<file path="config.mk">
export PLATFORM = ihp-sg13g2
export DESIGN_NAME = uart_loader_flat
export DESIGN_NICKNAME = d
export VERILOG_FILES = /design/src/rtl/uart_loader_pkg.sv /design/src/rtl/uart_loader_if.sv /design/src/rtl/uart_loader_rise_pulse.sv /design/src/rtl/uart_loader.sv /design/src/flat_wrapper.sv
export SDC_FILE = /design/constraint.sdc
export NUM_CORES = 1
export LEC_CHECK = 0
export BUFFER_PORTS_ARGS = -buffer_cell sg13g2_buf_2
export CAP_MARGIN = 20
export CORE_ASPECT_RATIO = 0.6
export CORE_MARGIN = 24
export CORE_UTILIZATION = 61
export CTS_BUF_LIST = sg13g2_buf_4 sg13g2_buf_8
export DETAILED_ROUTE_END_ITERATION = 8
export PLACE_DENSITY = 0.83
export SETUP_SLACK_MARGIN = 0.4
export SLEW_MARGIN = 10
export SYNTH_ARGS = -nofsm -noshare
export SYNTH_HDL_FRONTEND = slang
export SYNTH_HIERARCHICAL = 1
export SYNTH_SLANG_ARGS = --single-unit
</file>
<file path="constraint.sdc">
create_clock -name clk -period 1.5 [get_ports clk]
set_clock_uncertainty 0.1 [all_clocks]
set_input_delay 0.075 -clock clk [delete_from_list [all_inputs] [get_ports clk]]
set_output_delay 0.075 -clock clk [all_outputs]
set_load 0.05 [all_outputs]
</file>
<file path="src/rtl/uart_loader_pkg.sv">
// rtl/uart_loader_pkg.sv - shared types and constants for the UART program loader
package uart_loader_pkg;

    typedef logic [2:0] state_t;

    localparam state_t ST_IDLE    = 3'd0;
    localparam state_t ST_ADDR_HI = 3'd1;
    localparam state_t ST_ADDR_LO = 3'd2;
    localparam state_t ST_LEN_HI  = 3'd3;
    localparam state_t ST_LEN_LO  = 3'd4;
    localparam state_t ST_DATA_HI = 3'd5;
    localparam state_t ST_DATA_LO = 3'd6;
    localparam state_t ST_CHECK   = 3'd7;

    localparam logic [7:0] SYNC_BYTE_DEF = 8'hA5;

    localparam logic [1:0] ERR_NONE    = 2'd0;
    localparam logic [1:0] ERR_CHK     = 2'd1;
    localparam logic [1:0] ERR_TIMEOUT = 2'd2;

    function automatic logic [7:0] chk_step(input logic [7:0] acc, input logic [7:0] b);
        return acc ^ b;
    endfunction

endpackage

</file>
<file path="src/rtl/uart_loader_if.sv">
// rtl/uart_loader_if.sv - receiver byte input and memory write/status bundle of the loader
interface uart_loader_if #(
    parameter int ADDR_W = 16,
    parameter int DATA_W = 16
);
    logic [7:0]        rx_data;
    logic              rx_ready;
    logic [ADDR_W-1:0] mem_addr;
    logic [DATA_W-1:0] mem_wdata;
    logic              mem_we;
    logic              cpu_hold;
    logic              load_done;
    logic              load_err;
    logic [1:0]        err_code;

    modport master (
        output rx_data, rx_ready,
        input  mem_addr, mem_wdata, mem_we, cpu_hold, load_done, load_err, err_code
    );

    modport slave (
        input  rx_data, rx_ready,
        output mem_addr, mem_wdata, mem_we, cpu_hold, load_done, load_err, err_code
    );
endinterface

</file>
<file path="src/rtl/uart_loader_rise_pulse.sv">
// rtl/uart_loader_rise_pulse.sv - 2-flop synchroniser with rising-edge pulse
module rise_pulse (
    input  logic clk,
    input  logic rst,
    input  logic sig_i,
    output logic pulse_o
);
    logic meta_q;
    logic sync_q;
    logic prev_q;

    // Chain resets high so a level already high at reset exit is not seen as an edge.
    always_ff @(posedge clk) begin
        if (!rst) begin
            meta_q <= 1'b1;
            sync_q <= 1'b1;
            prev_q <= 1'b1;
        end else begin
            meta_q <= sig_i;
            sync_q <= meta_q;
            prev_q <= sync_q;
        end
    end

    assign pulse_o = sync_q & ~prev_q;
endmodule

</file>
<file path="src/rtl/uart_loader.sv">
// rtl/uart_loader.sv - parses framed load packets from the UART and writes words to memory
module uart_loader
    import uart_loader_pkg::*;
#(
    parameter int          ADDR_W       = 16,
    parameter int          DATA_W       = 16,
    parameter logic [7:0]  SYNC_BYTE    = SYNC_BYTE_DEF,
    parameter int unsigned TIMEOUT_CLKS = 5000000
) (
    input logic         clk,
    input logic         rst,
    uart_loader_if.slave ldr
);
    localparam int TMO_W = $clog2(TIMEOUT_CLKS + 1);
    localparam logic [TMO_W-1:0] TMO_LAST = TMO_W'(TIMEOUT_CLKS - 1);

    logic       byte_stb;
    logic [7:0] rx_byte;
    logic       tmo_expired;

    state_t            state_q, state_d;
    logic [7:0]        addr_hi_q, addr_hi_d;
    logic [ADDR_W-1:0] addr_q, addr_d;
    logic [7:0]        len_hi_q, len_hi_d;
    logic [15:0]       remaining_q, remaining_d;
    logic [7:0]        data_hi_q, data_hi_d;
    logic [7:0]        chk_q, chk_d;
    logic [TMO_W-1:0]  tmo_q, tmo_d;
    logic [ADDR_W-1:0] mem_addr_q, mem_addr_d;
    logic [DATA_W-1:0] mem_wdata_q, mem_wdata_d;
    logic              mem_we_q, mem_we_d;
    logic              cpu_hold_q, cpu_hold_d;
    logic              load_done_q, load_done_d;
    logic              load_err_q, load_err_d;
    logic [1:0]        err_code_q, err_code_d;

    rise_pulse u_rise (
        .clk     (clk),
        .rst     (rst),
        .sig_i   (ldr.rx_ready),
        .pulse_o (byte_stb)
    );

    assign rx_byte = ldr.rx_data;

    // A byte arriving in the expiry cycle takes priority over the timeout.
    assign tmo_expired = (state_q != ST_IDLE) && !byte_stb && (tmo_q == TMO_LAST);

    always_comb begin
        state_d     = state_q;
        addr_hi_d   = addr_hi_q;
        addr_d      = addr_q;
        len_hi_d    = len_hi_q;
        remaining_d = remaining_q;
        data_hi_d   = data_hi_q;
        chk_d       = chk_q;
        mem_addr_d  = mem_addr_q;
        mem_wdata_d = mem_wdata_q;
        mem_we_d    = 1'b0;
        cpu_hold_d  = cpu_hold_q;
        load_done_d = 1'b0;
        load_err_d  = load_err_q;
        err_code_d  = err_code_q;

        if (state_q == ST_IDLE || byte_stb) begin
            tmo_d = '0;
        end else begin
            tmo_d = tmo_q + 1'b1;
        end

        if (byte_stb && state_q != ST_IDLE && state_q != ST_CHECK) begin
            chk_d = chk_step(chk_q, rx_byte);
        end

        if (byte_stb) begin
            case (state_q)
                ST_IDLE: begin
                    if (rx_byte == SYNC_BYTE) begin
                        state_d    = ST_ADDR_HI;
                        cpu_hold_d = 1'b1;
                        load_err_d = 1'b0;
                        err_code_d = ERR_NONE;
                        chk_d      = '0;
                    end
                end
                ST_ADDR_HI: begin
                    addr_hi_d = rx_byte;
                    state_d   = ST_ADDR_LO;
                end
                ST_ADDR_LO: begin
                    addr_d  = ADDR_W'({addr_hi_q, rx_byte});
                    state_d = ST_LEN_HI;
                end
                ST_LEN_HI: begin
                    len_hi_d = rx_byte;
                    state_d  = ST_LEN_LO;
                end
                ST_LEN_LO: begin
                    remaining_d = {len_hi_q, rx_byte};
                    state_d     = ({len_hi_q, rx_byte} != 16'd0) ? ST_DATA_HI : ST_CHECK;
                end
                ST_DATA_HI: begin
                    data_hi_d = rx_byte;
                    state_d   = ST_DATA_LO;
                end
                ST_DATA_LO: begin
                    mem_addr_d  = addr_q;
                    mem_wdata_d = DATA_W'({data_hi_q, rx_byte});
                    mem_we_d    = 1'b1;
                    addr_d      = addr_q + 1'b1;
                    remaining_d = remaining_q - 16'd1;
                    state_d     = (remaining_q == 16'd1) ? ST_CHECK : ST_DATA_HI;
                end
                ST_CHECK: begin
                    if (rx_byte == chk_q) begin
                        load_done_d = 1'b1;
                        cpu_hold_d  = 1'b0;
                    end else begin
                        load_err_d = 1'b1;
                        err_code_d = ERR_CHK;
                    end
                    state_d = ST_IDLE;
                end
                default: state_d = ST_IDLE;
            endcase
        end

        if (tmo_expired) begin
            load_err_d = 1'b1;
            err_code_d = ERR_TIMEOUT;
            state_d    = ST_IDLE;
        end
    end

    always_ff @(posedge clk) begin
        if (!rst) begin
            state_q     <= ST_IDLE;
            addr_hi_q   <= '0;
            addr_q      <= '0;
            len_hi_q    <= '0;
            remaining_q <= '0;
            data_hi_q   <= '0;
            chk_q       <= '0;
            tmo_q       <= '0;
            mem_addr_q  <= '0;
            mem_wdata_q <= '0;
            mem_we_q    <= 1'b0;
            cpu_hold_q  <= 1'b0;
            load_done_q <= 1'b0;
            load_err_q  <= 1'b0;
            err_code_q  <= ERR_NONE;
        end else begin
            state_q     <= state_d;
            addr_hi_q   <= addr_hi_d;
            addr_q      <= addr_d;
            len_hi_q    <= len_hi_d;
            remaining_q <= remaining_d;
            data_hi_q   <= data_hi_d;
            chk_q       <= chk_d;
            tmo_q       <= tmo_d;
            mem_addr_q  <= mem_addr_d;
            mem_wdata_q <= mem_wdata_d;
            mem_we_q    <= mem_we_d;
            cpu_hold_q  <= cpu_hold_d;
            load_done_q <= load_done_d;
            load_err_q  <= load_err_d;
            err_code_q  <= err_code_d;
        end
    end

    assign ldr.mem_addr  = mem_addr_q;
    assign ldr.mem_wdata = mem_wdata_q;
    assign ldr.mem_we    = mem_we_q;
    assign ldr.cpu_hold  = cpu_hold_q;
    assign ldr.load_done = load_done_q;
    assign ldr.load_err  = load_err_q;
    assign ldr.err_code  = err_code_q;
endmodule

</file>
<file path="src/flat_wrapper.sv">
// flat-port wrapper written by rule: the top's interface ports become plain ports
module uart_loader_flat import uart_loader_pkg::*;
#(
    parameter int          ADDR_W       = 16,
    parameter int          DATA_W       = 16,
    parameter logic [7:0]  SYNC_BYTE    = SYNC_BYTE_DEF,
    parameter int unsigned TIMEOUT_CLKS = 5000000
)
  (clk, rst, ldr_rx_data, ldr_rx_ready, ldr_mem_addr, ldr_mem_wdata, ldr_mem_we, ldr_cpu_hold, ldr_load_done, ldr_load_err, ldr_err_code);
  uart_loader_if #(.ADDR_W(ADDR_W), .DATA_W(DATA_W)) ldr_i ();
  input logic clk;
  input logic rst;
  input wire logic [$bits(ldr_i.rx_data)-1:0] ldr_rx_data;
  input wire logic [$bits(ldr_i.rx_ready)-1:0] ldr_rx_ready;
  output wire logic [$bits(ldr_i.mem_addr)-1:0] ldr_mem_addr;
  output wire logic [$bits(ldr_i.mem_wdata)-1:0] ldr_mem_wdata;
  output wire logic [$bits(ldr_i.mem_we)-1:0] ldr_mem_we;
  output wire logic [$bits(ldr_i.cpu_hold)-1:0] ldr_cpu_hold;
  output wire logic [$bits(ldr_i.load_done)-1:0] ldr_load_done;
  output wire logic [$bits(ldr_i.load_err)-1:0] ldr_load_err;
  output wire logic [$bits(ldr_i.err_code)-1:0] ldr_err_code;
  assign ldr_i.rx_data = ldr_rx_data;
  assign ldr_i.rx_ready = ldr_rx_ready;
  assign ldr_mem_addr = ldr_i.mem_addr;
  assign ldr_mem_wdata = ldr_i.mem_wdata;
  assign ldr_mem_we = ldr_i.mem_we;
  assign ldr_cpu_hold = ldr_i.cpu_hold;
  assign ldr_load_done = ldr_i.load_done;
  assign ldr_load_err = ldr_i.load_err;
  assign ldr_err_code = ldr_i.err_code;
  uart_loader #(.ADDR_W(ADDR_W), .DATA_W(DATA_W), .SYNC_BYTE(SYNC_BYTE), .TIMEOUT_CLKS(TIMEOUT_CLKS)) u_core (.clk(clk), .rst(rst), .ldr(ldr_i));
endmodule
</file>
<file path="ihp-sg13g2_excerpts/config.mk">
# Some lines of ihp-sg13g2/config.mk
# A value set with ?= is a default, which the design's own settings replace.
export DONT_USE_CELLS += \
sg13g2_lgcp_1 \
sg13g2_sighold \
sg13g2_slgcp_1 \
sg13g2_dfrbp_2
export MIN_ROUTING_LAYER    ?= Metal2
export MAX_ROUTING_LAYER    ?= Metal5
</file>
<file path="ihp-sg13g2_excerpts/tech.lef">
# Some lines of ihp-sg13g2/lef/sg13g2_tech.lef
LAYER Metal2
  TYPE ROUTING ;
  DIRECTION VERTICAL ;
  PITCH 0.48 ;
  WIDTH 0.20 ;
END Metal2
LAYER Metal3
  TYPE ROUTING ;
  DIRECTION HORIZONTAL ;
  PITCH 0.42 ;
  WIDTH 0.20 ;
END Metal3
LAYER Metal4
  TYPE ROUTING ;
  DIRECTION VERTICAL ;
  PITCH 0.48 ;
  WIDTH 0.20 ;
END Metal4
LAYER Metal5
  TYPE ROUTING ;
  DIRECTION HORIZONTAL ;
  PITCH 0.42 ;
  WIDTH 0.20 ;
END Metal5
# Some lines of ihp-sg13g2/lef/sg13g2_stdcell.lef
SITE CoreSite
  CLASS CORE ;
  SIZE 0.48 BY 3.78 ;
END CoreSite
</file>
<file path="ihp-sg13g2_excerpts/setRC.tcl">
# Some lines of ihp-sg13g2/setRC.tcl
# kohm/um and pF/um, for estimates until the routed wires are extracted.
set_layer_rc -layer Metal2 -resistance 2.53519E-03 -capacitance 1.69121E-04
set_layer_rc -layer Metal3 -resistance 1.54329E-03 -capacitance 1.82832E-04
set_layer_rc -layer Metal4 -resistance 6.31424E-04 -capacitance 1.66454E-04
set_layer_rc -layer Metal5 -resistance 6.84051E-04 -capacitance 8.57431E-05
set_wire_rc -signal -resistance 2.07259E-03 -capacitance 1.73072E-04
set_wire_rc -clock -resistance 2.48603E-03 -capacitance 1.44812E-04
</file>
<file path="ihp-sg13g2_excerpts/cells.lib">
/* Parts of the Liberty data used for synthesis and timing (excerpt, values as in the source). It
   holds, for a selection of cell families, the type with the most total area after synthesis. Some
   cells of the worst setup path after synthesis are included. Some of that path's arcs have their
   delay table, in full. Other cells, attributes and tables are omitted. */
/* ihp-sg13g2/lib/sg13g2_stdcell_typ_1p20V_25C.lib */
library (sg13g2_stdcell_typ_1p20V_25C) {
  delay_model : table_lookup;
  capacitive_load_unit (1,pf);
  leakage_power_unit : "1pW";
  time_unit : "1ns";
  voltage_unit : "1V";
  nom_temperature : 25;
  nom_voltage : 1.2;
  operating_conditions (sg13g2_stdcell_typ_1p20V_25C) {
    process : 1;
    temperature : 25;
    voltage : 1.2;
  }
  lu_table_template (TIMING_DELAY_7x7ds1) {
    variable_1 : input_net_transition;
    variable_2 : total_output_net_capacitance;
  }
  cell (sg13g2_buf_8) {
    area : 23.5872;
    pin (X) {
      direction : "output";
      function : "A";
      timing () {
        related_pin : "A";
        timing_sense : positive_unate;
        timing_type : combinational;
        cell_rise (TIMING_DELAY_7x7ds1) {
          index_1 ("0.0186, 0.0966, 0.174, 0.3294, 0.6408, 1.263, 2.5074");
          index_2 ("0.001, 0.1872, 0.312, 0.5184, 0.864, 1.44, 2.4");
          values ( \
            "0.0558704, 0.128711, 0.172578, 0.244419, 0.365035, 0.565099, 0.898737", \
            "0.0936785, 0.167695, 0.211413, 0.283443, 0.403843, 0.604508, 0.938082", \
            "0.118276, 0.194256, 0.23788, 0.309986, 0.430223, 0.630608, 0.964049", \
            "0.153844, 0.234287, 0.277558, 0.348997, 0.468887, 0.668695, 1.00243", \
            "0.202884, 0.292883, 0.335451, 0.406911, 0.526009, 0.725633, 1.05896", \
            "0.269509, 0.377137, 0.419155, 0.489546, 0.608051, 0.806617, 1.13888", \
            "0.359444, 0.487487, 0.536873, 0.606497, 0.725066, 0.923544, 1.25452" \
          );
        }
      }
    }
    pin (A) {
      direction : "input";
      capacitance : 0.00856578;
    }
  }
  cell (sg13g2_dfrbpq_1) {
    area : 48.9888;
    cell_leakage_power : 510.516;
    pin (Q) {
      direction : "output";
      function : "IQ";
      timing () {
        related_pin : "CLK";
        timing_sense : non_unate;
        timing_type : rising_edge;
        cell_rise (TIMING_DELAY_7x7ds1) {
          index_1 ("0.0186, 0.0966, 0.174, 0.3294, 0.6408, 1.263, 2.5074");
          index_2 ("0.001, 0.0234, 0.039, 0.0648, 0.108, 0.18, 0.3");
          values ( \
            "0.156312, 0.221556, 0.264872, 0.336742, 0.456284, 0.655461, 0.98727", \
            "0.193883, 0.259702, 0.303134, 0.374646, 0.494267, 0.693571, 1.02603", \
            "0.219552, 0.28525, 0.328671, 0.400172, 0.519756, 0.718981, 1.05283", \
            "0.258003, 0.323679, 0.367198, 0.438686, 0.558207, 0.75734, 1.0894", \
            "0.313349, 0.378983, 0.422406, 0.494019, 0.613563, 0.812697, 1.14462", \
            "0.389671, 0.455303, 0.498808, 0.570266, 0.689911, 0.889149, 1.22102", \
            "0.492522, 0.55849, 0.601935, 0.673454, 0.793027, 0.992345, 1.32417" \
          );
        }
      }
    }
    pin (CLK) {
      direction : "input";
      capacitance : 0.00276968;
    }
    pin (D) {
      direction : "input";
      capacitance : 0.00141962;
    }
    pin (RESET_B) {
      direction : "input";
      capacitance : 0.00508666;
    }
    ff (IQ,IQN) {
      clear : "RESET_B'";
      clocked_on : "CLK";
      next_state : "D";
    }
  }
  cell (sg13g2_nand2_1) {
    area : 7.2576;
    cell_leakage_power : 81.2456;
    pin (Y) {
      direction : "output";
      function : "!(A*B)";
    }
    pin (A) {
      direction : "input";
      capacitance : 0.00288593;
    }
    pin (B) {
      direction : "input";
      capacitance : 0.00297812;
    }
  }
  cell (sg13g2_nor4_2) {
    area : 21.7728;
    pin (Y) {
      direction : "output";
      function : "!(A+B+C+D)";
      timing () {
        related_pin : "B";
        timing_sense : negative_unate;
        timing_type : combinational;
        cell_rise (TIMING_DELAY_7x7ds1) {
          index_1 ("0.0186, 0.0966, 0.174, 0.3294, 0.6408, 1.263, 2.5074");
          index_2 ("0.001, 0.0468, 0.078, 0.1296, 0.216, 0.36, 0.6");
          values ( \
            "0.106402, 0.381209, 0.565723, 0.870422, 1.38039, 2.23012, 3.64633", \
            "0.131772, 0.407908, 0.592791, 0.898184, 1.40872, 2.25888, 3.6756", \
            "0.148284, 0.429142, 0.614416, 0.91995, 1.43094, 2.28123, 3.69725", \
            "0.171035, 0.469407, 0.655678, 0.961455, 1.47611, 2.32276, 3.73989", \
            "0.198486, 0.541047, 0.735455, 1.04524, 1.55715, 2.40812, 3.82583", \
            "0.229612, 0.652975, 0.869757, 1.19948, 1.724, 2.5772, 3.99471", \
            "0.283305, 0.82364, 1.08197, 1.45514, 2.02385, 2.90841, 4.33699" \
          );
        }
      }
    }
    pin (A) {
      direction : "input";
      capacitance : 0.00575888;
    }
    pin (B) {
      direction : "input";
      capacitance : 0.00571716;
    }
    pin (C) {
      direction : "input";
      capacitance : 0.00567206;
    }
    pin (D) {
      direction : "input";
      capacitance : 0.00553397;
    }
  }
  cell (sg13g2_o21ai_1) {
    area : 9.072;
    cell_leakage_power : 126.64;
    pin (Y) {
      direction : "output";
      function : "!((A1+A2)*B1)";
    }
    pin (A1) {
      direction : "input";
      capacitance : 0.00337155;
    }
    pin (A2) {
      direction : "input";
      capacitance : 0.0033406;
    }
    pin (B1) {
      direction : "input";
      capacitance : 0.00320963;
    }
  }
}
</file>
=== Word level (Yosys, flattened, before mapping) ===
Cells that the tools add are included.

* Flip-flop bits (word level): 131
* Latch bits: 0
* Bits in writable memories: 0
* ROM bits: 0
* Input bits: 11
* Output and inout port bits: 38
* Logic and storage cells: 96
* Memories kept: 0

* Add/subtract/negate cells: 3
* Multiply operators: 0
* Div/mod/pow operators: 0
* Order comparisons: 0
* Eq/ne operators: 17
* Shifts and indexed selects: 0
* Multiplexer cells: 25
* Bitwise gates (word level): 4
* Reductions and logical operators: 28

{| class="wikitable"
|+ Operator list
! cell !! number
|-
| 16-bit case mux with 2 select lines || 2
|-
| 8-bit two-way mux || 4
|-
| 3-bit case mux with 8 select lines || 1
|-
| 23-bit by 1-bit adder with 23-bit output, second input constant || 1
|-
| 23-bit equality test, second input constant || 1
|-
| 16-bit by 1-bit adder with 16-bit output, second input constant || 1
|-
| 16-bit by 1-bit equality test with 1-bit output, second input constant || 1
|-
| 2-bit AND reduction || 8
|-
| 16-bit nonzero test || 1
|-
| 16-bit by 1-bit subtractor with 16-bit output, second input constant || 1
|-
| 3-bit equality test, second input constant || 4
|-
| 2-bit two-way mux || 6
|-
| 4-bit AND reduction || 3
|-
| 8-bit equality test || 1
|-
| 8-bit equality test, second input constant || 1
|-
| 1-bit two-way mux || 8
|-
| 2-bit nonzero test || 4
|-
| 8-bit XOR || 1
|-
| 3-bit by 2-bit equality test with 1-bit output, second input constant || 2
|-
| 3-bit by 2-bit != test with 1-bit output, second input constant || 2
|-
| 3-bit nonzero test || 2
|-
| 1-bit logical AND || 4
|-
| 2-bit != test, second input constant || 2
|-
| 1-bit case mux with 2 select lines || 2
|-
| 12 further kinds || 14
|}

=== Depth between registers and ports, before layout ===
* Depth after elaboration: 8
* Depth in mapped cells: 10
* Mapped depth without buffers: 6

=== Cells and area by module ===
Netlist, hierarchy kept.

{| class="wikitable"
|+ By module, submodules not included
! module !! instances !! cells an instance !! area an instance (um2) !! sequential area each (um2)
|-
| uart_loader || 1 || 762 || 12193.8 || 6270.6
|-
| rise_pulse || 1 || 8 || 194.1 || 147.0
|}

=== Worst setup path after synthesis ===
Ideal clock, no wire load.

* Kind: register -> register
* Start: register u_core.addr_q[1]
* End: register u_core.addr_q[14]
* Arrival time: 1.132 ns
* Data required time: 1.261 ns
* Path slack: 0.129 ns
* Stages on the path, launching flop included: 7
* Buffers on the path: 1
* Clock period less this slack: 1.371 ns
* Cells stage by stage: dfrbpq_1 > buf_8 > nand4_1 > nor4_2 > and2_2 > nand4_1 > a221oi_1

* Longest elaborated chain between the ends: 2

{| class="wikitable"
|+ RTL lines
! item !! line !! source
|-
| from (decl) || uart_loader.sv:23 || <nowiki>logic [ADDR_W-1:0] addr_q, addr_d;</nowiki>
|-
| from (signal assigned) || uart_loader.sv:155 || <nowiki>addr_q <= addr_d;</nowiki>
|-
| 16-bit by 1-bit adder with 16-bit output || uart_loader.sv:110 || <nowiki>addr_d = addr_q + 1'b1;</nowiki>
|-
| 16-bit case mux with 2 select lines || uart_loader.sv:76 || <nowiki>case (state_q)</nowiki>
|}

Every way passes these cells.
A chain may end at the register's enable or synchronous reset.

=== Worst setup path after layout ===
* Start: register u_core.tmo_q[10]
* End: register u_core.tmo_q[11]

* Longest elaborated chain between the ends: 1

{| class="wikitable"
|+ RTL lines
! item !! line !! source
|-
| from (decl) || uart_loader.sv:28 || <nowiki>logic [TMO_W-1:0] tmo_q, tmo_d;</nowiki>
|-
| from (signal assigned) || uart_loader.sv:160 || <nowiki>tmo_q <= tmo_d;</nowiki>
|-
| 23-bit by 1-bit adder with 23-bit output || uart_loader.sv:68 || <nowiki>tmo_d = tmo_q + 1'b1;</nowiki>
|}

Every way passes these cells.

=== Cells and area after synthesis, for the excerpt's cell types ===
{| class="wikitable"
|+ Cells by type
! cell !! number !! area (um2)
|-
| dfrbpq_1 || 131 || 6417.5
|-
| o21ai_1 || 87 || 789.3
|-
| nand2_1 || 97 || 704.0
|-
| nor4_2 || 4 || 87.1
|-
| buf_8 || 2 || 47.2
|-
| other types (30) || 449 || 4342.9
|-
| total || 770 || 12387.9
|}

=== Cell delays on the worst setup path before layout ===
Ideal clock, no wire load.

* Kind: register -> register
* Launch clock arrival: 0.0000 ns

{| class="wikitable"
|+ Arc by arc
! cell !! pins !! edge in and out !! input slew (ns) !! load (pF) !! arc delay (ns)
|-
| dfrbpq_1 || CLK->Q || rise->rise || 0.0000 || 0.0087 || 0.1698
|-
| buf_8 || A->X || rise->rise || 0.0467 || 0.0208 || 0.0773
|-
| nand4_1 || B->Y || rise->fall || 0.0252 || 0.0170 || 0.2010
|-
| nor4_2 || B->Y || fall->rise || 0.2189 || 0.0186 || 0.2650
|-
| and2_2 || B->X || rise->rise || 0.2255 || 0.0123 || 0.1770
|-
| nand4_1 || D->Y || rise->fall || 0.0484 || 0.0030 || 0.1085
|-
| a221oi_1 || B2->Y || fall->rise || 0.0798 || 0.0014 || 0.1337
|}

* Arrival time: 1.1323 ns
* Data required time: 1.2613 ns
* Path slack: 0.1291 ns

==> run_results.csv <==
group,metric,value,unit
outcome,outcome,"finished, violations left",
outcome,violations,"max-fanout violations, negative setup slack",
global_routing,antenna_found_initial,0,
hold_path,holdPathEnd,"u_core/len_hi_q[7]",
global_routing,grt_pass1_wl,57800,um
yosys,synth_common_cells,"dfrbpq_1, nand2_1, o21ai_1",
setup_path,path_buf_inv,6,
die,die-area,36700,um^2
die,ios,49,
die,die_width,232,um
yosys,postSynthCellCount,770,
setup_path,endpoint_kind,"flip-flop",
die,fp.dieH,158,um
yosys,yosysTopAreaCell,"dfrbpq_1",
drt,dr_wl_metal4,10900,um
pwr,p_leak,295,nW
drt,routed_via_density,7.91,
die,start_util,0.637,
final_layout,fin_nets,1176,
yosys,synthTopCellsByArea,"dfrbpq_1, o21ai_1, nand2_1, a21oi_1, nor2_1",
sta,drv_fanout,1,
setup_path,crit_type,"flip-flop to flip-flop",
final_layout,syn2layout_area_growth,50.4,%
setup_path,timing.rr.start,"u_core/tmo_q[10]",
setup_path,critPathLaunchType,"flip-flop",
setup_path,crit_start,"u_core/tmo_q[10]",
setup_path,cp_data_required_time,1.57,ns
placed_design,placedCellCount,963,
yosys,syn_area,12400,um^2
clocking,cts_tree,"built",
global_routing,track_usage,0.139,
setup_path,r2r_slack,-0.09,ns
sta,setup_viol,9,
clocking,cts_root_buffer,"buf_8",
sta,hold_viol_final,0,
setup_path,crit_family,"buffers and inverters",
sta,whs,0.0832,ns
clocking,cts_sinks,131,
drt,wl_per_cell,45.5,um
final_layout,num-fill-cells,219,
clocking,clkSlewWorstSetupHoldPaths,0.03,ns
yosys,synth.most_common_cell,"dfrbpq_1",
sta,setup_slack,-0.0899,ns
setup_path,r2r_cells,10,
placed_design,io_buffers,48,
sta,fmax,629,MHz
final_layout,layoutNonFillerInstCount,1167,
global_routing,grt-ovfl-total,0,
setup_path,critPathSlowestCell,"xnor2_1",
setup_path,max_stage_delay,0.30,ns
drt,initialDrtViolationCount,1717,
drt,wirelength,53100,um
sta,tns,-0.283,ns
drt,drc,0,
die,rows,28,
hold_path,hold_depth,4,
setup_path,crit_chain,"nand3_1 -> buf_4 -> buf_1 -> buf_1 -> buf_1 -> buf_1 -> buf_1 -> nor2_1 -> xnor2_1 -> nor2_2",
clocking,clk_path_buf_depth,3,
yosys,yosys_warnings,5,
die,tap_cells,0,
sta,fin_crit_sh,1.06,
setup_path,crit_arrival,1.66,ns
hold_path,min_path_type,"input port to flip-flop",
sta,report.final.slew_viol_count,0,
clocking,cts_buffers,49,
placed_design,place_congestion,0.526,
sta,tightest_slew,0.422,ns
clocking,clock_latency,0.31,ns
drt,vias,9232,
hold_path,min_from,"ldr_rx_data[7]",
placed_design,dp_hpwl,19300,um
final_layout,layout-drive-gt1-share,0.371,
die,core,19500,um^2
drt,dr_wl_metal3,20800,um
setup_path,cp_max_fo,3,
sta,layout_min_cycle_time,1.59,ns
yosys,ys_ff_latch,131,
sta,slew_headroom,0.832,
global_routing,grt_max_degree,17,
setup_path,crit_path_frequent_cell,"buf_1",
yosys,ys_types,35,
pwr,ir_drop,6810,uV
drt,drt-metal2-wl,19800,um
global_routing,grt_pass1_vias,7558,
setup_path,cp_num_cells,10,
setup_path,r2r_end,"u_core/tmo_q[11]",
yosys,synth_top_area_frac,0.518,
clocking,htreeDepth,5,
yosys,synth.avg_cell_area,16.1,um^2
sta,rsz0062_at_grt,"true",
job,max-cap-violations,0,
yosys,synth_ff_type,"dfrbpq_1",
drt,detail-route-antenna-nets,0,
drt,drtPass1Iterations,5,
pwr,power_density,473,nW/um^2
yosys,seq_area_frac_synth,0.518,
final_layout,n_antenna_cell,0,
[layer usage]
layer	part of all wire	vias up	global-route usage
Metal1	-	3429	-
Metal2	0.37	4245	0.358
Metal3	0.39	1379	0.197
Metal4	0.21	179	0.0258
Metal5	0.028	-	0.000187
[cells in the final DEF (no fill, tap or decap), drive strengths merged, types with 20 or more instances in the layout]
cell	n
nor2	63
xor2	29
nand4	25
nand3	20
tiehi	131
a21oi	76
nand2	97
o21ai	87
a22oi	21
nand2b	26
dfrbpq	131
buf	324
[sequential cells by signal, summed over array words and instances (netlist names)]
name,count
u_core/ldr.err_code,2
u_core/chk_q,8
u_core/u_rise/sync_q,1
u_core/data_hi_q,8
u_core/tmo_q,23
u_core/addr_q,16
u_core/ldr.mem_wdata,16
u_core/ldr.load_err,1
u_core/len_hi_q,8
u_core/ldr.mem_addr,16
u_core/addr_hi_q,8
u_core/u_rise/meta_q,1
u_core/ldr.cpu_hold,1
u_core/state_q,3
u_core/u_rise/prev_q,1
u_core/ldr.mem_we,1
u_core/remaining_q,16
u_core/ldr.load_done,1
[final cells by class]
class	instances	area, um^2	area share
clock inverters	4	21.8	0.00117
clock buffers	49	1160	0.0620
inverters	14	88.9	0.00477
flip-flops and latches	131	6470	0.347
repair buffers	287	3760	0.202
multi-input cells	551	6190	0.332
tie cells	131	951	0.0510
[timing repair]
action | in CTS | in global routing
endpoints found under the setup margin | 128 | 128
resized for setup | 209 | 134
setup buffers | 81 | 58
cloned | 0 | 0
pin swaps | 84 | 82
hold endpoints to repair | 20 | 0
hold buffers | 12 | 0
[metrics by stage]
stage	cell area (um^2)	util	power, mW	worst slack, ns
2_1_floorplan	13700	-	4.86	0.169
3_3_place_gp	14000	0.721	4.90	0.105
3_5_place_dp	14000	0.721	4.90	0.00716
4_1_cts	17200	0.886	8.47	0.191
5_1_grt	18600	0.958	8.91	-0.0955
6_report	18600	0.958	8.82	-0.0899
[power breakdown]
group / switching [mW] / internal [mW]
sequential: 0.000971 / 4.73
combinational: 0.190 / 0.0561
clock: 1.45 / 2.40
[cells by family after synthesis]
| group | count (synthesis) | synth area share |
|---|---|---|
| xor gates and xnor gates | 40 | 0.0469 |
| DFF | 131 | 0.518 |
| other | 2 | 0.00117 |
| muxes | 6 | 0.00879 |
| buffers and inverters | 86 | 0.0529 |
| AOI/OAI and AO/OA | 198 | 0.153 |
| and+or+nand+nor | 307 | 0.219 |
[worst max-delay path by stage]
stage                                to  slack (ns)
floorplan             u_core/addr_q[14]        0.17
global placement    u_core/addr_hi_q[5]        0.11
detailed placement   u_core/len_hi_q[5]       0.007
CTS                   u_core/addr_q[14]        0.19
global route           u_core/tmo_q[11]        -0.1
finish                 u_core/tmo_q[11]       -0.09
[worst min-delay path: stages]
cell and delay, ns:
buf_2 0.10, buf_1 0.16, nand2_2 0.07, a21oi_2 0.05
Power figures use the tool's default switching activity.
